[src/rtl/tt_uart_pkg.sv]
// tt_uart_pkg: receiver state encoding and framing defaults shared by the UART blocks
package tt_uart_pkg;
    localparam int DATA_BITS        = 8;
    localparam int CLKS_PER_BIT_DEF = 16;
    typedef enum logic [2:0] {IDLE, START, DATA, PARITY, STOP, BREAK} rx_state_e;
endpackage

[src/rtl/tt_sync2.sv]
// tt_sync2: two-flop synchronizer for an asynchronous pin, reset to RST_VAL
module tt_sync2 #(
    parameter logic RST_VAL = 1'b0
) (
    input  logic clk,
    input  logic rst,
    input  logic d,
    output logic q
);
    logic meta;
    always_ff @(posedge clk or posedge rst) begin
        if (rst) {q, meta} <= {RST_VAL, RST_VAL};
        else     {q, meta} <= {meta, d};
    end
endmodule

[src/rtl/tt_uart_rx.sv]
// tt_uart_rx: 8N1 UART receiver with ready/valid byte output.
// Define UART_RX_PARITY_EN to expect an even-parity bit after the data (8E1).
module tt_uart_rx
    import tt_uart_pkg::*;
#(
    parameter int CLKS_PER_BIT = CLKS_PER_BIT_DEF
) (
    input  logic       clk,
    input  logic       rst,
    input  logic       rx_i,
    output logic [7:0] data_o,
    output logic       valid_o,
    input  logic       ready_i,
    output logic       busy_o,
    output logic       frame_err_o,
    output logic       overrun_o,
    output logic       parity_err_o
);
    localparam int CW = $clog2(CLKS_PER_BIT);
    localparam int BW = $clog2(DATA_BITS);
`ifdef UART_RX_PARITY_EN
    localparam rx_state_e AFTER_DATA = PARITY;
`else
    localparam rx_state_e AFTER_DATA = STOP;
`endif

    rx_state_e            state, state_n;
    logic [CW-1:0]        cnt, cnt_n;
    logic [BW-1:0]        bit_idx, bit_n;
    logic [DATA_BITS-1:0] shift, shift_n;
    logic                 rx_s, par_bad, par_bad_n, deliver, ferr;
    logic                 half_tick, bit_tick;

    tt_sync2 #(.RST_VAL(1'b1)) u_sync (.clk(clk), .rst(rst), .d(rx_i), .q(rx_s));

    assign half_tick = cnt == CW'(CLKS_PER_BIT / 2 - 1);
    assign bit_tick  = cnt == CW'(CLKS_PER_BIT - 1);
    assign busy_o    = state != IDLE;

`ifdef UART_RX_PARITY_EN
    logic perr;
`endif

    always_comb begin
        state_n   = state;
        cnt_n     = cnt + 1'b1;
        bit_n     = bit_idx;
        shift_n   = shift;
        par_bad_n = par_bad;
        deliver   = 1'b0;
        ferr      = 1'b0;
`ifdef UART_RX_PARITY_EN
        perr      = 1'b0;
`endif
        case (state)
            IDLE: begin
                cnt_n     = '0;
                bit_n     = '0;
                par_bad_n = 1'b0;
                state_n   = rx_s ? IDLE : START;
            end
            // Mid-start-bit recheck rejects short glitches on the idle line
            START: if (half_tick) begin
                cnt_n   = '0;
                state_n = rx_s ? IDLE : DATA;
            end
            DATA: if (bit_tick) begin
                cnt_n   = '0;
                shift_n = {rx_s, shift[DATA_BITS-1:1]};
                bit_n   = bit_idx + 1'b1;
                state_n = (bit_idx == BW'(DATA_BITS - 1)) ? AFTER_DATA : DATA;
            end
`ifdef UART_RX_PARITY_EN
            PARITY: if (bit_tick) begin
                cnt_n   = '0;
                state_n = STOP;
                if (^{rx_s, shift}) begin
                    par_bad_n = 1'b1;
                    perr      = 1'b1;
                end
            end
`endif
            STOP: if (bit_tick) begin
                cnt_n   = '0;
                deliver = rx_s & ~par_bad;
                ferr    = ~rx_s;
                state_n = rx_s ? IDLE : BREAK;
            end
            BREAK: begin
                cnt_n   = '0;
                state_n = rx_s ? IDLE : BREAK;
            end
            default: state_n = IDLE;
        endcase
    end

    always_ff @(posedge clk or posedge rst) begin
        if (rst) begin
            state       <= IDLE;
            cnt         <= '0;
            bit_idx     <= '0;
            shift       <= '0;
            par_bad     <= 1'b0;
            data_o      <= '0;
            valid_o     <= 1'b0;
            frame_err_o <= 1'b0;
            overrun_o   <= 1'b0;
        end else begin
            state       <= state_n;
            cnt         <= cnt_n;
            bit_idx     <= bit_n;
            shift       <= shift_n;
            par_bad     <= par_bad_n;
            frame_err_o <= ferr;
            overrun_o   <= deliver & valid_o & ~ready_i;
            // A byte consumed on the delivery clock frees the slot for the new one
            if (deliver && !(valid_o && !ready_i)) begin
                data_o  <= shift;
                valid_o <= 1'b1;
            end else if (valid_o && ready_i) begin
                valid_o <= 1'b0;
            end
        end
    end

`ifdef UART_RX_PARITY_EN
    always_ff @(posedge clk or posedge rst) begin
        if (rst) parity_err_o <= 1'b0;
        else     parity_err_o <= perr;
    end
`else
    assign parity_err_o = 1'b0;
`endif
endmodule

[config.mk]
export PLATFORM = ihp-sg13g2
export DESIGN_NAME = tt_uart_rx
export DESIGN_NICKNAME = d
export VERILOG_FILES = /design/src/rtl/tt_uart_pkg.sv /design/src/rtl/tt_sync2.sv /design/src/rtl/tt_uart_rx.sv
export SDC_FILE = /design/constraint.sdc
export NUM_CORES = 1
export LEC_CHECK = 0
export BUFFER_PORTS_ARGS = -buffer_cell sg13g2_buf_4
export CAP_MARGIN = 20
export CORE_MARGIN = 35
export CORE_UTILIZATION = 30
export DETAILED_ROUTE_END_ITERATION = 10
export PLACE_DENSITY_LB_ADDON = 0.15
export SLEW_MARGIN = 10
export SYNTH_ARGS = -nofsm -noshare
export SYNTH_HDL_FRONTEND = slang
export SYNTH_SLANG_ARGS = --single-unit
[constraint.sdc]
create_clock -name clk -period 1.21 [get_ports clk]
set_input_delay 0.121 -clock clk [delete_from_list [all_inputs] [get_ports clk]]
set_output_delay 0.121 -clock clk [all_outputs]
set_load 0.05 [all_outputs]
==> impl_results.md, run 1 <==
* Result of the run: completed
* Count of standard-cell rows at 22
* Number of buffers on the longest clock path at 2
* Pins over their fanout limit at 0
* Final Hold Fails at 0
* Number of sinks handled by clock tree synthesis at 31
* H-tree depth reported by CTS at 3
* Transition time at the pin with the least slew margin at 0.210 ns
* Setup-violating endpoint count in the final report at 0
* DR vias/cell at 5.94
* Well-Tap Cells at 0
* Syn Nets at 112
* Library cell with the highest instance count after synthesis: dfrbpq_1
* Setup TNS at 0 ns
* Number of instances in the synthesized netlist at 108
* Worst-case register-to-register setup slack at 0.10 ns
* Pin count of the biggest net entering global routing at 9
* Count of pins on the block boundary at 17
* TritonCTS clock tree: built
* Post-synth top area share at 64.6%
* Largest voltage drop on the vdd net at 9.29 mV
* Main combinational cell family by area after synthesis: simple AND/OR/NAND/NOR gates
* Per-instance average area after synthesis at 21.8 µm²
* Clock Root Buffer: buf_4
* Global placer's final weighted congestion at 0.491
* Total Die Area at 0.0251 mm²
* Unrepaired setup endpoints after global routing: false
* Height of the die at 159 µm
* Register Area at 0.00152 mm²
* Remaining antenna violation count at 0
* Synth area leader: dfrbpq_1
* Final critical delay including setup and external delays at 1.11 ns
* Ranking of synthesized cells by area: dfrbpq_1, mux2_1, o21ai_1
* Portion of netlist area occupied by mux cells at 11.6%
* Cells along the critical path: and4_1, nand4_1, nand2b_1, buf_2, mux2_1
* Via Count at 832
* Area share of xor/xnor cells in the synthesized design at 1.24%
* Launch instance of the worst min-delay path: rx_i
* Wire length after detailed routing at 3.61 mm
* Part of the power in the clock network at 22.0%
* Sw Share at 18.3%
* #FFs+latches synth at 31
* Port-buffer cells at 15
* Area of the multi-input gates at 731 µm²
* Worst-skew pair later-pin latency at 0.21 ns
* Design internal power at 1.86 mW
* Floorplan die width at 159 µm
* First DRT Iteration DRCs at 37
* Global-route usage over all layers at 2.09%
* Number of violations of the max-capacitance limit at 0
* Initial core utilization at 32.0%
* Switching power total at 0.417 mW
* Clock buffers created by TritonCTS at 9
* Layout cell share with drive strength beyond 1 at 19.3%
* Remaining DRCs at 0
* Fmax at 0.904 GHz
* Maximum fanout along the worst path at 8
* Share of synthesized area occupied by flip-flops and latches at 64.6%
* Post-Route Skew at 0.00348 ns
* Crit Reg-Reg Endpoint: data_o[6]
* Relative contribution of sequential cells to total power at 67.6%
* Clock transition at the registers of the reported paths at 0.04 ns
* Number of cell instances on the worst register-to-register path at 5
* Nature of the critical path startpoint: flip-flop
* Required time of the worst setup path at 1.31 ns
* Count of nets after finishing at 145
* Final core utilization at 37.3%
* WL per Instance at 25.8 µm
* Combinational share of power at 10.4%
* Post-DP Area at 0.00259 mm²
* Path type of the worst min-delay path: in2reg
* Hold path cells at 2
* Number of global-route vias before repair at 888
* # fillers at 463
* Sink of the worst hold path: u_sync.meta
* Synth cell types at 23
* First drt pass iteration count at 4
* Largest stage delay, worst path at 0.23 ns
* Finished Cell Area at 0.00274 mm²
* Area of the mapped netlist at 0.00235 mm²
* Global-route wire length before repair at 5.70 mm
* Antenna violations before repair at 0
* Endpoint class of the critical path: flip-flop
* Worst Setup Path Type: reg2reg
* Simple-gate share of the synthesized area at 13.9%
* Number of max-slew violations in the final report at 0
* Standard cell with the maximum stage delay on the critical path: dfrbpq_1
* Total power density per cell area at 833 mW/mm²
* Crit share post-route at 91.4%
* Yosys Warn Count at 1
* Grt total ovfl at 0
* Arrival @ worst endpoint at 1.20 ns
* Top cell types by occurrence after synthesis: dfrbpq_1, mux2_1, o21ai_1
* Compound-gate portion of the synthesized area at 4.25%
* Launch instance of the worst register-to-register path: cnt[0]
* Leakage power at 302 nW
* Diode count at 0
* Relative slew slack at 91.6%
* Post-synthesis to final-layout area growth at 16.5%
* Post-detailed-placement half-perimeter wirelength at 2.85 mm
* Placeable core region at 0.00734 mm²
* Post-synth top flop: dfrbpq_1
* Sum of internal, switching and leakage power at 2.28 mW
* Worst hold slack after final layout at 0.0250 ns
[logic make-up after synthesis]
kind of cell           Yosys count
multiplexers                    15
AO/OA/AOI/OAI                   11
other                            1
flip-flops                      31
AND/OR/NAND/NOR                 36
buffers and inverters           12
XOR/XNOR                         2
[how the worst max path moves through the flow]
stage	end	cells past startpoint	startpoint	slack [ns]
after CTS	data_o[6]	5	state[2]	0.04
after floorplan	data_o[0]	6	cnt[0]	0.15
after detailed placement	data_o[6]	5	state[2]	0.05
final	data_o[6]	5	cnt[0]	0.10
after global routing	data_o[6]	5	cnt[0]	0.02
after global placement	data_o[2]	5	state[2]	0.09
[critical path: cells and delay by family (launching register included)]
kind          cells  cell delay (ns)
buf+inv           1             0.14
simple gates      3             0.46
flops             1             0.23
mux               1             0.16
[through the flow]
step           instances  setup WS [ns]
2_1_floorplan        108          0.147
3_3_place_gp         129         0.0931
3_5_place_dp         129         0.0531
4_1_cts              139         0.0362
5_1_grt              140         0.0160
6_report             140          0.104
[per-layer routing]
metal / global-route usage, % / wire, µm
Metal3: 3.98 / 1800
Metal4: 0 / 14
Metal2: 4.40 / 1800
Metal5: 0 / 0
[timing repair]
item                                   in CTS  in global routing
endpoints found under the hold margin       0                  0
resized for setup                           0                  1
hold buffers                                0                  0
setup buffers                               0                  1
setup endpoints to repair                   0                  8
[flip-flops by register name, indices dropped and copies added (netlist names)]
signal and count:
valid_o 1, u_sync.q 1, cnt 4, frame_err_o 1
overrun_o 1, data_o 8, u_sync.meta 1, shift 8
bit_idx 3, state 3
[cell type report]
class | count | area share (%)
tie | 1 | 0.265
timing repair buffer | 26 | 11.0
multi-input combinational | 64 | 26.7
clock inverter | 1 | 0.199
sequential | 31 | 55.5
inverter | 8 | 1.59
clock buffer | 9 | 4.77
[placed cells by master (no fill, tap or decap)]
cell,instances
a21oi_1,2
nand4_1,3
nor3_1,3
nand2_1,7
or2_1,1
inv_1,9
or3_1,1
buf_1,9
and2_1,1
nor2_1,6
mux2_1,15
nand3_1,5
o21ai_1,9
nor4_1,2
xor2_1,1
buf_4,24
xnor2_1,1
nand2b_1,3
buf_2,2
and4_1,2
dfrbpq_1,31
tielo,1
nor2b_1,1
nor2b_2,1
[power by group through the flow]
stage / clock network (mW) / registers, mW / logic, mW
6_report: 0.502 / 1.54 / 0.236
5_1_grt: 0.564 / 1.55 / 0.270
4_1_cts: 0.526 / 1.54 / 0.241
3_5_place_dp: 0 / 1.56 / 0.238
3_3_place_gp: 0 / 1.55 / 0.238
2_1_floorplan: 0 / 1.54 / 0.175
Power figures use the tool's default switching activity.
==> run 2, diff against run 1 <==
- MAX_ROUTING_LAYER: default -> Metal4
- SETUP_SLACK_MARGIN: default -> 0.5
==> run 2 against run 1 <==
  * Critical path depth unchanged
  * Clock skew rose by 0.0015 ns
  * Core utilization up 3.7 points
  * First-iteration DRC count is 41% lower
  * Flip-flop and latch count unchanged
  * Global-route usage up 1.1 points
  * Sequential share of layout area shrank 4.6 points
  * Maximum frequency grew 10%
  * Largest cell class unchanged
  * Largest power group unchanged
  * Highest routed layer unchanged
==> impl_results.md, run 2 (synthesized netlist as in run 1, its figures left out) <==
* Pins over their fanout limit at 0
* Floorplan die width at 159 µm
* TritonCTS clock tree: built
* Arrival @ worst endpoint at 1.10 ns
* # fillers at 469
* Via Count at 912
* Cell count after placement at 130
* Fmax at 0.997 GHz
* WL Metal4 at 21 µm
* Setup TNS at 0 ns
* Port-buffer cells at 15
* Cells along the critical path: and4_2, nand4_1, nand2b_2, buf_8, mux2_1
* Global-route usage over all layers at 3.18%
* Path type of the worst min-delay path: in2async
* Crit Reg-Reg Endpoint: data_o[2]
* WL per Instance at 25.9 µm
* Area of the multi-input gates at 764 µm²
* Clock buffers created by TritonCTS at 9
* Final core utilization at 41.0%
* Finished Cell Area at 0.00301 mm²
* Worst Setup Path Type: reg2reg
* Number of cell instances on the worst register-to-register path at 5
* Crit share post-route at 82.9%
* Commonest non-fill, non-tap cell in the layout: dfrbpq_1
* Wl on Metal2 at 2.31 mm
* Post-DP Area at 0.00261 mm²
* Clock Root Buffer: buf_4
* Initial core utilization at 32.0%
* H-tree depth reported by CTS at 3
* First drt pass iteration count at 4
* Transition time at the pin with the least slew margin at 0.247 ns
* Non-filler instance count after layout at 159
* Leakage power at 285 nW
* Buffers & Inverters on Critical Path at 1
* Global placer's final weighted congestion at 0.597
* Number of max-slew violations in the final report at 0
* Launch instance of the worst register-to-register path: cnt[3]
* Post-detailed-placement half-perimeter wirelength at 2.84 mm
* Number of violations of the max-capacitance limit at 0
* Grt total ovfl at 0
* Layout cell share with drive strength beyond 1 at 29.6%
* Total power density per cell area at 807 mW/mm²
* Wire length after detailed routing at 4.12 mm
* Remaining antenna violation count at 0
* Endpoint class of the critical path: flip-flop
* Final critical delay including setup and external delays at 1.00 ns
* Antenna violations before repair at 0
* First DRT Iteration DRCs at 22
* Placeable core region at 0.00734 mm²
* Well-Tap Cells at 0
* Top layer in use: Metal4
* Number of logic stages on the critical path including buffering at 5
* Biggest regs: data_o x8, shift x8, cnt x4
* Diode count at 0
* Worst-case register-to-register setup slack at 0.21 ns
* Largest voltage drop on the vdd net at 3.87 mV
* Number of global-route vias before repair at 969
* Count of pins on the block boundary at 17
* Clock transition at the registers of the reported paths at 0.04 ns
* Post-synthesis to final-layout area growth at 28.0%
* Largest delay share family, worst path: simple AND/OR/NAND/NOR gates
* Commonest cells after routing, fill and taps aside: dfrbpq_1, buf_1, buf_4
* Register Area at 0.00153 mm²
* Standard cell with the maximum stage delay on the critical path: and4_2
* Setup-violating endpoint count in the final report at 0
* Global-route wire length before repair at 6.29 mm
* Unrepaired setup endpoints after global routing: true
* Post-Route Skew at 0.00496 ns
* Number of sinks handled by clock tree synthesis at 31
* Relative slew slack at 90.1%
* Count of nets after finishing at 158
* Final Hold Fails at 0
* Total Die Area at 0.0251 mm²
* Height of the die at 159 µm
* Worst-skew pair later-pin latency at 0.22 ns
* DR vias/cell at 5.74
* Required time of the worst setup path at 1.31 ns
* Number of buffers on the longest clock path at 2
* Largest stage delay, worst path at 0.21 ns
* Count of standard-cell rows at 22
* Maximum fanout along the worst path at 8
* Pin count of the biggest net entering global routing at 9
* Remaining DRCs at 0
* Result of the run: completed
* Nature of the critical path startpoint: flip-flop
* Length of routed Metal3 wiring at 1.79 mm
==> run 2: cell types whose count changed in the layout (fill, tap and decap cells not counted), sizes merged <==
cell and delta:
buf +18, dlygate4sd3 +1
==> run 2: timing repair <==
| item | 4_1_cts | 5_1_grt |
|---|---|---|
| endpoints found under the hold margin | 0 | 1 |
| resized for setup | 13 | 12 |
| setup buffers | 8 | 4 |
| setup endpoints to repair | 30 | 35 |
| hold buffers | 0 | 1 |
| pin swaps | 3 | 4 |
==> run 2: routing by layer <==
layer	global-route usage [%]	vias to the layer above
Metal4	0	0
Metal1	-	489
Metal3	3.83	10
Metal5	-	-
Metal2	5.55	413
==> run 2: power breakdown <==
group / total [mW] / internal, mW / switching, mW
sequential: 1.54 / 1.50 / 0.0417
combinational: 0.307 / 0.127 / 0.179
clock: 0.579 / 0.329 / 0.249
total: 2.43 / 1.96 / 0.470
==> run 2: through the flow <==
step	setup WS, ns	hold WS [ns]	power, mW
global route	0.139	0.124	2.53
CTS	0.211	0.00881	2.42
finish	0.207	0.135	2.43
floorplan	0.194	0.172	1.73
global placement	0.118	0.186	1.80
detailed placement	0.0927	0.187	1.80
==> run 2: area by class of cell <==
class,count,area share [%]
clock buffers,15,5.79
clock inverters,1,0.181
inverters,8,1.51
multi-input cells,64,25.4
flip-flops and latches,31,50.9
tie cells,1,0.241
repair buffers,39,16.0
==> run 2: worst max path at each step <==
stage             start   endpoint
2_1_floorplan    cnt[3]  data_o[0]
3_3_place_gp   state[2]  data_o[4]
3_5_place_dp   state[2]  data_o[3]
4_1_cts          cnt[0]  data_o[3]
5_1_grt          cnt[3]  data_o[1]
6_report         cnt[3]  data_o[2]
==> run 3, diff against run 2 <==
- ABC_AREA: default -> 1
- clock period: 1.21 -> 1 ns (I/O delays scaled with it)
==> run 3 against run 2 <==
  * Clock-buffer cell count is the same
  * Clock power rose by 22%
  * Die area is 4.1% higher
  * Flip-flop and latch count unchanged
  * Hold slack worse by 0.033 ns
  * Setup slack worse by 0.13 ns
  * Combinational power grew 120%
  * Clock skew up 0.0016 ns
  * Sequential power up 24%
  * Highest routed layer unchanged
==> impl_results.md, run 3 <==
* Result of the run: completed
* #FFs+latches synth at 31
* Finished Cell Area at 0.00354 mm²
* Setup-violating endpoint count in the final report at 0
* Transition time at the pin with the least slew margin at 0.218 ns
* Path type of the worst min-delay path: in2async
* Number of max-slew violations in the final report at 0
* Top cell types by occurrence after synthesis: nand2_1, dfrbpq_1, inv_1
* Crit Reg-Reg Endpoint: shift[1]
* H-tree depth reported by CTS at 3
* Number of cell instances on the worst register-to-register path at 7
* Library cell with the highest instance count after synthesis: nand2_1
* Register Area at 0.00154 mm²
* Compound-gate portion of the synthesized area at 4.74%
* Commonest cells after routing, fill and taps aside: buf_1, nand2_1, nand2_2
* Number of sinks handled by clock tree synthesis at 31
* Layout cell share with drive strength beyond 1 at 39.1%
* Well-Tap Cells at 0
* TritonCTS clock tree: built
* Number of global-route vias before repair at 1253
* Number of buffers on the longest clock path at 2
* Count of pins on the block boundary at 17
* Nature of the critical path startpoint: flip-flop
* Global placer's final weighted congestion at 0.579
* Diode count at 0
* Endpoint class of the critical path: flip-flop
* Post-DP Area at 0.00287 mm²
* Post-Route Skew at 0.00660 ns
* Simple-gate share of the synthesized area at 28.4%
* Arrival @ worst endpoint at 1.02 ns
* Wire length after detailed routing at 4.85 mm
* Floorplan die width at 162 µm
* Crit share post-route at 91.8%
* Unrepaired setup endpoints after global routing: true
* Relative slew slack at 91.3%
* Required time of the worst setup path at 1.10 ns
* Clock buffers created by TritonCTS at 9
* Launch instance of the worst register-to-register path: cnt[0]
* DR vias/cell at 5.26
* Port-buffer cells at 15
* WL per Instance at 21.5 µm
* Share of synthesized area occupied by flip-flops and latches at 60.1%
* Ranking of synthesized cells by area: dfrbpq_1, nand2_1, nand3_1
* Worst-skew pair later-pin latency at 0.22 ns
* Number of violations of the max-capacitance limit at 0
* Synth cell types at 22
* Area share of xor/xnor cells in the synthesized design at 0%
* Total power density per cell area at 928 mW/mm²
* Syn Nets at 158
* Count of nets after finishing at 224
* Leakage power at 294 nW
* Biggest regs: data_o x8, shift x8, cnt x4
* Global-route usage over all layers at 3.57%
* Count of standard-cell rows at 23
* Number of instances in the synthesized netlist at 154
* Commonest non-fill, non-tap cell in the layout: buf_1
* Remaining DRCs at 0
* Initial core utilization at 31.7%
* Fmax at 1.09 GHz
* Area of the multi-input gates at 973 µm²
* Post-detailed-placement half-perimeter wirelength at 3.41 mm
* Placeable core region at 0.00797 mm²
* Via Count at 1183
* Worst hold slack after final layout at 0.103 ns
* Synth area leader: dfrbpq_1
* Area of the mapped netlist at 0.00253 mm²
* Maximum fanout along the worst path at 8
* Pins over their fanout limit at 0
* Final Hold Fails at 0
* Main combinational cell family by area after synthesis: simple AND/OR/NAND/NOR gates
* Final core utilization at 44.4%
* Grt total ovfl at 0
* Total Die Area at 0.0262 mm²
* Post-synth top flop: dfrbpq_1
* # fillers at 518
* Post-synthesis to final-layout area growth at 40.2%
* Yosys Warn Count at 1
* Clock Root Buffer: buf_4
* Portion of netlist area occupied by mux cells at 0%
* Post-synth top area share at 60.1%
* Antenna violations before repair at 0
* Global-route wire length before repair at 7.60 mm
* Height of the die at 162 µm
* First drt pass iteration count at 4
* Worst-case register-to-register setup slack at 0.08 ns
* Clock transition at the registers of the reported paths at 0.04 ns
* Remaining antenna violation count at 0
* Per-instance average area after synthesis at 16.4 µm²
* Pin count of the biggest net entering global routing at 9
* Worst Setup Path Type: reg2reg
* Final critical delay including setup and external delays at 0.918 ns
* First DRT Iteration DRCs at 42
* Largest voltage drop on the vdd net at 7.44 mV
==> run 3: power by group <==
group / switching (mW) / internal, mW
Clock: 0.305 / 0.399
Sequential: 0.0620 / 1.84
Combinational: 0.393 / 0.280
==> run 3: cell families after synthesis <==
| family | count (synthesis) |
|---|---|
| buffers and inverters | 23 |
| AO/OA/AOI/OAI | 13 |
| other | 1 |
| flip-flops | 31 |
| AND/OR/NAND/NOR | 86 |
==> run 3: area by class of cell <==
cell class / instances / area share [%]
sequential: 31 / 43.6
multi-input combinational: 99 / 27.5
timing repair buffer: 60 / 20.1
clock buffer: 15 / 4.92
inverter: 18 / 3.59
tie: 1 / 0.205
clock inverter: 1 / 0.154
==> run 3: worst max-delay path, stage by stage (launching register included) <==
cell,delay (ns)
dfrbpq_2,0.19
nand2_2,0.06
nor3_2,0.13
buf_2,0.12
nand2_2,0.10
buf_4,0.12
nor2_1,0.06
a21oi_1,0.03
==> run 3: through the flow <==
| stage | TNS, ns | setup slack [ns] | instances | power, mW |
|---|---|---|---|---|
| 3_3_place_gp | 0 | 0.0394 | 181 | 2.37 |
| 6_report | 0 | 0.0818 | 225 | 3.28 |
| 2_1_floorplan | 0 | 0.0452 | 154 | 2.23 |
| 3_5_place_dp | 0 | 0.0135 | 181 | 2.37 |
| 5_1_grt | -0.0235 | -0.00866 | 225 | 3.45 |
| 4_1_cts | 0 | 0.0741 | 214 | 3.20 |
==> run 3: layer usage <==
metal,global-route usage (%),routed length [µm],up-vias
Metal5,-,0,-
Metal4,0,28,0
Metal3,4.67,2290,6
Metal2,5.76,2530,508
Metal1,-,-,669
==> run 3: timing repair <==
item                                   in CTS  in global routing
setup endpoints to repair                  41                 41
setup buffers                              16                 11
resized for setup                          43                 17
endpoints found under the hold margin       1                  0
hold buffers                                1                  0
pin swaps                                   5                  8
==> run 3: how the worst max path moves through the flow <==
| stage | slack, ns | start | cells after the start | to |
|---|---|---|---|---|
| global route | -0.009 | cnt[0] | 7 | data_o[4] |
| floorplan | 0.05 | state[1] | 7 | data_o[0] |
| finish | 0.08 | cnt[0] | 7 | shift[1] |
| CTS | 0.07 | cnt[1] | 7 | data_o[2] |
| global placement | 0.04 | cnt[2] | 6 | data_o[2] |
| detailed placement | 0.01 | cnt[2] | 6 | data_o[0] |
